===== src/rtl/clkdiv_ctrl_pkg.sv =====
// Shared constants and types for the two-channel clock-divider controller.
package clkdiv_ctrl_pkg;

    // Default width of every divide-ratio field.
    localparam int DIV_W_DEF = 8;

    // Half-periods (in clkin cycles) loaded at reset; 0 leaves the channel off.
    localparam int DIV1_RST_DEF = 1;
    localparam int DIV2_RST_DEF = 2;

    // Encoding of cfg_sel on the config port.
    typedef enum logic {
        SEL_CH1 = 1'b0,
        SEL_CH2 = 1'b1
    } cfg_sel_e;

endpackage


===== src/rtl/clkdiv_chan.sv =====
// One divided-clock channel: half-period counter, output flop, active and
// pending ratio, and the logic that swaps in a new ratio only on a falling
// boundary so the output never emits a runt high pulse.
module clkdiv_chan #(
    parameter int DIV_W   = 8,
    parameter int RST_DIV = 1
) (
    input  logic             clkin,
    input  logic             reset_n,
    input  logic             load,
    input  logic [DIV_W-1:0] load_div,
    output logic             pending,
    output logic             done,
    output logic             clk_out
);

    logic [DIV_W-1:0] active_d;
    logic [DIV_W-1:0] pend_d;
    logic [DIV_W-1:0] cnt;
    logic             running;
    logic             last;
    logic             apply;

    // Locate the end of the current half-period and decide whether a pending ratio lands this cycle.
    always_comb begin
        running = (active_d != '0);
        last    = running && (cnt == active_d - DIV_W'(1));
        apply   = pending && (!running || (last && clk_out));
    end

    // Counter, output and active ratio; a new ratio restarts the channel low with a cleared counter.
    always_ff @(posedge clkin or negedge reset_n) begin
        if (!reset_n) begin
            active_d <= DIV_W'(RST_DIV);
            cnt      <= '0;
            clk_out  <= 1'b0;
        end else if (apply) begin
            active_d <= pend_d;
            cnt      <= '0;
            clk_out  <= 1'b0;
        end else if (running) begin
            if (last) begin
                cnt     <= '0;
                clk_out <= ~clk_out;
            end else begin
                cnt <= cnt + DIV_W'(1);
            end
        end else begin
            cnt     <= '0;
            clk_out <= 1'b0;
        end
    end

    // Pending-ratio holding register and the one-cycle done pulse following an apply.
    always_ff @(posedge clkin or negedge reset_n) begin
        if (!reset_n) begin
            pending <= 1'b0;
            pend_d  <= '0;
            done    <= 1'b0;
        end else begin
            done <= apply;
            if (apply) begin
                pending <= 1'b0;
            end else if (load) begin
                pending <= 1'b1;
                pend_d  <= load_div;
            end
        end
    end

endmodule


===== src/rtl/clkdiv_ctrl.sv =====
// Two-channel programmable clock divider. Holds only the config decode and
// the ready mux; each channel does its own counting and ratio swapping.
// reset_n is expected to be release-synchronised to clkin upstream.
module clkdiv_ctrl
    import clkdiv_ctrl_pkg::*;
#(
    parameter int DIV_W    = DIV_W_DEF,
    parameter int DIV1_RST = DIV1_RST_DEF,
    parameter int DIV2_RST = DIV2_RST_DEF
) (
    input  logic             clkin,
    input  logic             reset_n,
    input  logic             cfg_valid,
    output logic             cfg_ready,
    input  logic             cfg_sel,
    input  logic [DIV_W-1:0] cfg_div,
    output logic [1:0]       cfg_done,
    output logic             clkout1,
    output logic             clkout2
);

    logic [1:0] pend;
    logic [1:0] load;

    // A channel can take a new ratio only when nothing is already waiting for it; route the handshake to the selected channel.
    always_comb begin
        cfg_ready = ~pend[cfg_sel];
        load[0]   = cfg_valid && cfg_ready && (cfg_sel == SEL_CH1);
        load[1]   = cfg_valid && cfg_ready && (cfg_sel == SEL_CH2);
    end

    clkdiv_chan #(
        .DIV_W   (DIV_W),
        .RST_DIV (DIV1_RST)
    ) u_chan1 (
        .clkin    (clkin),
        .reset_n  (reset_n),
        .load     (load[0]),
        .load_div (cfg_div),
        .pending  (pend[0]),
        .done     (cfg_done[0]),
        .clk_out  (clkout1)
    );

    clkdiv_chan #(
        .DIV_W   (DIV_W),
        .RST_DIV (DIV2_RST)
    ) u_chan2 (
        .clkin    (clkin),
        .reset_n  (reset_n),
        .load     (load[1]),
        .load_div (cfg_div),
        .pending  (pend[1]),
        .done     (cfg_done[1]),
        .clk_out  (clkout2)
    );

endmodule


===== config.mk =====
export PLATFORM = ihp-sg13g2
export DESIGN_NAME = clkdiv_ctrl
export DESIGN_NICKNAME = d
export VERILOG_FILES = /design/src/rtl/clkdiv_ctrl_pkg.sv /design/src/rtl/clkdiv_chan.sv /design/src/rtl/clkdiv_ctrl.sv
export SDC_FILE = /design/constraint.sdc
export NUM_CORES = 1
export LEC_CHECK = 0
export ABC_AREA = 1
export BUFFER_PORTS_ARGS = -buffer_cell sg13g2_buf_4
export CAP_MARGIN = 20
export CELL_PAD_IN_SITES_DETAIL_PLACEMENT = 1
export CELL_PAD_IN_SITES_GLOBAL_PLACEMENT = 1
export CORE_MARGIN = 20
export CORE_UTILIZATION = 47
export CTS_CLUSTER_DIAMETER = 40
export DETAILED_ROUTE_END_ITERATION = 8
export PLACE_DENSITY_LB_ADDON = 0.1
export SYNTH_ARGS = -nofsm -noshare
export SYNTH_HDL_FRONTEND = slang
export SYNTH_SLANG_ARGS = --single-unit

===== constraint.sdc =====
create_clock -name clkin -period 1.49 [get_ports clkin]
set_input_delay 0.149 -clock clkin [delete_from_list [all_inputs] [get_ports clkin]]
set_output_delay 0.149 -clock clkin [all_outputs]
set_load 0.005 [all_outputs]

==> impl_metrics.csv, run 1 <==
group,metric,value,unit
status,status,"completed",
global_routing,grt_pass1_wl,13900,um
timing,final_max_slew_viol_count,0,
cts,number_of_buffers_on_the_longest_clock_path,2,
timing,totalNegativeSetupSlack,0,ns
job,timing.max_cap.violations,0,
cells_and_area,ratio_of_cells_with_drive_above_1_in_the_final_layout,22.5,%
pwr,static-leakage-power,253,nW
critical_path,crit_path_start_kind,"register",
pwr,ir_drop,7.58,mV
pwr,power-per-cell-area,928,mW/mm^2
cts,worst_skew_pair.late_latency,0.24,ns
critical_path,critical_path.endpoint_type,"register",
global_routing,grt_pass1_vias,2396,
global_routing,grt.overflow.total,0,
cts,ctsHoldBuffers,0,
min_path,timing.hold.worst_path_depth,3,
synth,portion_of_the_post_synthesis_area_used_by_sequential_elements,53.3,%
die,floorplan.initialDensity,49.4,%
timing,fin_crit_sh,99.6,%
synth,synth.lib_cells_used.distinct,21,
die,rows,26,
timing,setup_viol,0,
synth,netlist_area,0.00496,mm^2
cts,htree_levels,3,
cts,cts_tree,"done",
critical_path,timing.critical_path.arrival,1.60,ns
cells_and_area,layout.cells.most_common,"nand2_1",
critical_path,critPathMaxFanout,6,
routing,detail_route.wl_per_cell,21.5,um
synth,ys.flop_type,"dfrbpq_1",
critical_path,slowest_stage_cell_crit_path,"dfrbpq_2",
global_routing,grt_max_degree,9,
timing,rsz0062_at_grt,"true",
cts,worst_setup_hold_path_clk_slew,0.05,ns
timing,fin_crit,1.48,ns
critical_path,worstRegToRegCells,13,
die,die_width,143,um
cts,cts.sinks,54,
timing,drv_fanout,0,
die,io_pins,17,
synth,postSynthRegisterBits,54,
synth,yosys_warnings,1,
synth,syn-instance-count,341,
cells_and_area,layout_common_cells,"65 x nand2_1, 49 x dfrbpq_1, 47 x inv_1, 44 x nor2_1, 34 x nand3_1",
timing,timing_worst_slew_pin_value,0.439,ns
die,core_area,0.0100,mm^2
global_routing,gr-usage-all-layers,6.00,%
timing,clock_skew,0.00634,ns
cells_and_area,final_net_count,417,
routing,antenna_left,0,
cells_and_area,flow.area_growth_from_synthesis,17.1,%
synth,syn_area_per_cell,14.5,um^2
timing,max_slew_margin,82.5,%
die,die_y,143,um
cts,cts_inserted_buffers,9,
critical_path,class_of_the_most_critical_setup_path,"register to register",
pwr,fin_total_pwr,5.39,mW
placement,port_buffers,16,
timing,fmaxAchievable,0.674,GHz
min_path,hold_class,"input port to register",
critical_path,crit_path_cell_trace,"inv_4, nor3_2, nand3_1, nand2_1, nand2_1, xnor2_1, nor2_2, nand3_1, nand2_2, nand2_2, buf_8, nand2_2, nand2_1",
cts,root_buffer,"buf_4",
global_routing,antenna_violations_before_repair,0,
die,floorplan.die_area,0.0204,mm^2
synth,synth.net_count,353,
timing,hold_viol_final,0,
routing,route.final.wire_length,8720,um
cells_and_area,insertedDiodeCount,0,
timing,timing.hold.ws,0.0808,ns
critical_path,cp_slowest_stage_delay,0.24,ns
placement,gp_congestion,0.508,
critical_path,worst_ep_required_time,1.61,ns
die,tapCellCount,0,
routing,dr_total_vias,2220,
placement,detailedPlacementHpwl,6530,um
routing,vias_per_cell,5.48,
routing,drc_violations,0,
routing,first_iter_violations,115,
routing,drtPass1Iterations,4,
-- critical path: cells and delay by family, from the launching register on --
family / cells / cell delay (ns)
XOR/XNOR: 1 / 0.11
flip-flops: 1 / 0.24
buffers and inverters: 2 / 0.15
AND/OR/NAND/NOR: 10 / 0.87
-- layer usage --
layer	up-vias	track usage, %	routed length (um)
Metal2	991	14.0	4660
Metal5	-	0	0
Metal3	4	10.4	4030
Metal1	1225	-	-
Metal4	0	0	28
-- timing repair --
action,CTS,global route
gates resized for setup,2,48
pin swaps,1,18
setup buffers,1,19
gates cloned,0,0
endpoints found under the setup margin,10,36
-- state kept, by name, indices dropped and copies added (netlist names), 8 cells and up --
register / flops
u_chan1.active_d: 8
u_chan1.cnt: 8
u_chan1.pend_d: 8
u_chan2.active_d: 8
u_chan2.cnt: 8
u_chan2.pend_d: 8
-- cell type report --
type,count,area (um^2)
multi-input cells,231,2060
clock inverters,2,10.9
inverters,50,292
repair buffers,59,662
clock buffers,9,131
fillers,699,4240
flip-flops and latches,54,2650
-- synth_stat cells (4+ instances only) --
| master | instances | area (um^2) |
|---|---|---|
| nor3_1 | 13 | 118 |
| a21oi_1 | 12 | 109 |
| nor2_2 | 4 | 43.5 |
| dfrbpq_1 | 54 | 2650 |
| nand2_1 | 87 | 631 |
| nor2_1 | 51 | 370 |
| o21ai_1 | 5 | 45.4 |
| xnor2_1 | 8 | 116 |
| inv_1 | 46 | 250 |
| nand2_2 | 8 | 87.1 |
| buf_1 | 4 | 29.0 |
| nand3_1 | 34 | 308 |
-- final timing paths --
path / start / end / slack (ns)
max: u_chan2.active_d[1] / u_chan2.active_d[3] / 0.006
min reg2reg: u_chan2.active_d[4] / u_chan2.active_d[4] / 0.30
max reg2reg: u_chan2.active_d[1] / u_chan2.active_d[3] / 0.006
min: cfg_div[0] / u_chan1.pend_d[0] / 0.08
max in group asynchronous: reset_n / u_chan2.cnt[7] / 0.90
min in group asynchronous: reset_n / u_chan1.clk_out / 0.11
-- through the flow --
stage                     utilization, %  cell area, um^2  setup slack, ns  cells
after floorplan                        -             4960            0.219    341
after global placement              52.8             5310           0.0468    373
after detailed placement            52.9             5320          -0.0337    374
after CTS                           54.5             5480          0.00835    386
after global routing                57.8             5810           -0.116    405
final                               57.8             5810          0.00585    405
-- cell families (layout without fill, tap and decap cells) --
family / count (synthesis) / count (layout) / synth area share (%)
mux: 2 / 2 / 0.732
xor+xnor: 9 / 9 / 2.63
buf+inv: 56 / 120 / 7.32
compound gates: 17 / 17 / 3.11
flops: 54 / 54 / 53.3
simple gates: 203 / 203 / 32.9
-- report_power, final --
part	total [mW]	internal, mW	switching (mW)
Clock	0.543	0.227	0.315
Sequential	3.19	2.85	0.340
Combinational	1.66	0.758	0.903
Total	5.39	3.83	1.56
Note: power is estimated with default switching activity, not from simulation.
==> run 2: changes to the inputs <==
Settings changed: ABC_AREA 1 to default, CORE_UTILIZATION 47 to 49.
==> run 2 against run 1 <==
Effect of this change:
- clock power fell by 3%
- synthesized cell count down 18%
- worst setup slack better by 0.061 ns
- combinational power shrank 6%
==> impl_metrics.csv, run 2 <==
group,metric,value,unit
critical_path,cp_slowest_stage_delay,0.25,ns
cells_and_area,final_net_count,351,
pwr,power-per-cell-area,936,mW/mm^2
synth,synth_top_area_cell,"dfrbpq_1",
die,core_area,0.00948,mm^2
global_routing,grt_pass1_wl,13400,um
cts,cts.sinks,54,
synth,post_synth_most_frequent_cells,"54 x dfrbpq_1, 30 x nor2_1, 24 x inv_1",
synth,netlist_area,0.00496,mm^2
global_routing,gr-usage-all-layers,6.11,%
critical_path,timing.critical_path.arrival,1.52,ns
pwr,fin_total_pwr,5.31,mW
routing,drc_violations,0,
cts,ctsHoldBuffers,0,
cells_and_area,insertedDiodeCount,0,
die,die_y,141,um
die,floorplan.die_area,0.0198,mm^2
routing,antenna_left,0,
synth,synth_most_common_cell,"dfrbpq_1",
critical_path,worst_ep_required_time,1.59,ns
status,status,"completed",
synth,syn-instance-count,278,
critical_path,slowest_stage_cell_crit_path,"or4_1",
synth,synth_top_cells_by_area,"dfrbpq_1 53%, mux2_1 8.0%, nor2_1 4.4%, xnor2_1 4.1%, o21ai_1 3.1%",
placement,detailedPlacementHpwl,6600,um
global_routing,grt_pass1_vias,2178,
synth,synth_largest_type_area_fraction,53.3,%
routing,route.final.wire_length,8610,um
cells_and_area,layout_common_cells,"44 x dfrbpq_1, 33 x buf_1, 29 x nor2_1, 26 x inv_1, 26 x buf_4",
pwr,ir_drop,6.71,mV
timing,fmaxAchievable,0.703,GHz
synth,yosys_warnings,1,
cts,root_buffer,"buf_4",
synth,synth.lib_cells_used.distinct,30,
synth,ys.flop_type,"dfrbpq_1",
cells_and_area,final_area,0.00567,mm^2
routing,first_iter_violations,61,
global_routing,grt_max_degree,9,
cells_and_area,flow.area_growth_from_synthesis,14.3,%
critical_path,origin_of_the_critical_flop_to_flop_path,"u_chan2.active_d[0]",
placement,placed_cell_area,0.00535,mm^2
timing,setup_viol,0,
cts,cts_tree,"done",
cts,number_of_buffers_on_the_longest_clock_path,2,
timing,fin_crit,1.42,ns
critical_path,worst_setup_path_startpoint,"u_chan2.active_d[0]",
timing,clock_skew,0.00792,ns
placement,port_buffers,16,
global_routing,antenna_violations_before_repair,0,
synth,postSynthRegisterBits,54,
cts,htree_levels,3,
critical_path,r2r_setup_slack,0.07,ns
routing,drtPass1Iterations,4,
die,rows,25,
cells_and_area,ratio_of_cells_with_drive_above_1_in_the_final_layout,16.8,%
die,tapCellCount,0,
timing,drv_fanout,0,
pwr,static-leakage-power,232,nW
cts,worst_skew_pair.late_latency,0.24,ns
die,floorplan.initialDensity,52.3,%
critical_path,worst-path-stages,10,
critical_path,crit_path_end,"u_chan2.active_d[3]",
routing,detail_route.wl_per_cell,25.4,um
timing,fin_crit_sh,95.5,%
synth,syn_area_per_cell,17.9,um^2
placement,gp_congestion,0.507,
critical_path,worstRegToRegCells,10,
job,timing.max_cap.violations,0,
routing,vias_per_cell,5.95,
die,io_pins,17,
cells_and_area,fin_util,59.8,%
critical_path,critical_path.n_buffers_inverters,3,
timing,rsz0062_at_grt,"true",
cells_and_area,layout.cells.most_common,"dfrbpq_1",
critical_path,class_of_the_most_critical_setup_path,"register to register",
critical_path,crit_path_cell_trace,"buf_1, nand3b_1, o21ai_1, a221oi_1, or4_1, nor2_2, a22oi_1, buf_2, buf_2, o21ai_1",
min_path,hold_class,"input port to register",
cts,cts_inserted_buffers,9,
routing,dr_total_vias,2016,
critical_path,timing.critical_path.max_delay_family,"simple AND/OR/NAND/NOR gates",
timing,final_max_slew_viol_count,0,
die,die_width,141,um
critical_path,r2r-end,"u_chan2.active_d[3]",
global_routing,grt.overflow.total,0,
critical_path,critical_path.endpoint_type,"register",
timing,timing_worst_slew_pin_value,0.270,ns
timing,hold_viol_final,0,
critical_path,critPathMaxFanout,3,
synth,synth.net_count,290,
timing,max_slew_margin,89.2,%
synth,portion_of_the_post_synthesis_area_used_by_sequential_elements,53.3,%
cts,worst_setup_hold_path_clk_slew,0.05,ns
critical_path,crit_path_start_kind,"register",
## run 2: cell types whose count changed after synthesis, moves of 6 or more
cell      delta
nand2_1     -74
nand3_1     -27
inv_1       -22
nor2_1      -21
mux2_1      +20
o21ai_1     +12
nor2b_1     +10
nand2_2      -8
a21o_1       +7
nand2b_1     +7
xor2_1       +7
xnor2_1      +6
## run 2: power breakdown
group / total (mW) / switching (mW) / internal [mW]
registers: 3.22 / 0.390 / 2.83
logic: 1.56 / 0.712 / 0.852
clock network: 0.524 / 0.297 / 0.227
total: 5.31 / 1.40 / 3.91
## run 2: cell type report
| class | instances | area (um^2) |
|---|---|---|
| repair buffers | 57 | 550 |
| flip-flops and latches | 54 | 2660 |
| clock inverters | 2 | 10.9 |
| multi-input cells | 193 | 2180 |
| fillers | 617 | 3810 |
| inverters | 24 | 131 |
| clock buffers | 9 | 131 |
## run 2: metrics by stage
step	cells	hold WS [ns]	setup WS [ns]	setup TNS [ns]
2_1_floorplan	278	0.245	0.0991	0
3_3_place_gp	314	0.283	0.0118	0
3_5_place_dp	314	0.283	-0.0362	-0.0773
4_1_cts	327	0.0821	0.00315	0
5_1_grt	339	0.0777	-0.0464	-0.131
6_report	339	0.0950	0.0670	0
## run 2: repair_timing
| item | 4_1_cts | 5_1_grt |
|---|---|---|
| pin swaps | 2 | 10 |
| resized for setup | 0 | 23 |
| setup buffers | 2 | 12 |
| endpoints found under the setup margin | 7 | 25 |
## run 2: how the worst min path moves through the flow
stage / start / endpoint / cells after the start
floorplan: cfg_div[0] / u_chan1.pend_d[0] / 2
global placement: u_chan2.pend_d[6] / u_chan2.active_d[6] / 2
detailed placement: u_chan2.pend_d[7] / u_chan2.active_d[7] / 2
CTS: cfg_div[0] / u_chan1.pend_d[0] / 3
global route: cfg_div[0] / u_chan1.pend_d[0] / 3
finish: cfg_div[0] / u_chan1.pend_d[0] / 3
## run 2: tightest hold or removal path, cell delays in order
cell	delay (ns)
buf_4	0.07
nand2_1	0.04
o21ai_1	0.04
## run 2: routing by layer
layer / up-vias / routed length (um) / track usage [%]
Metal1: 1109 / - / -
Metal5: - / 0 / 0
Metal2: 901 / 4610 / 15.1
Metal3: 6 / 3950 / 9.99
Metal4: 0 / 53 / 0
## run 2: kinds of logic after synthesis
| kind of cell | synth area share, % |
|---|---|
| compound gates | 8.70 |
| xor+xnor | 6.44 |
| buf+inv | 3.73 |
| flops | 53.3 |
| mux | 8.04 |
| simple gates | 19.8 |
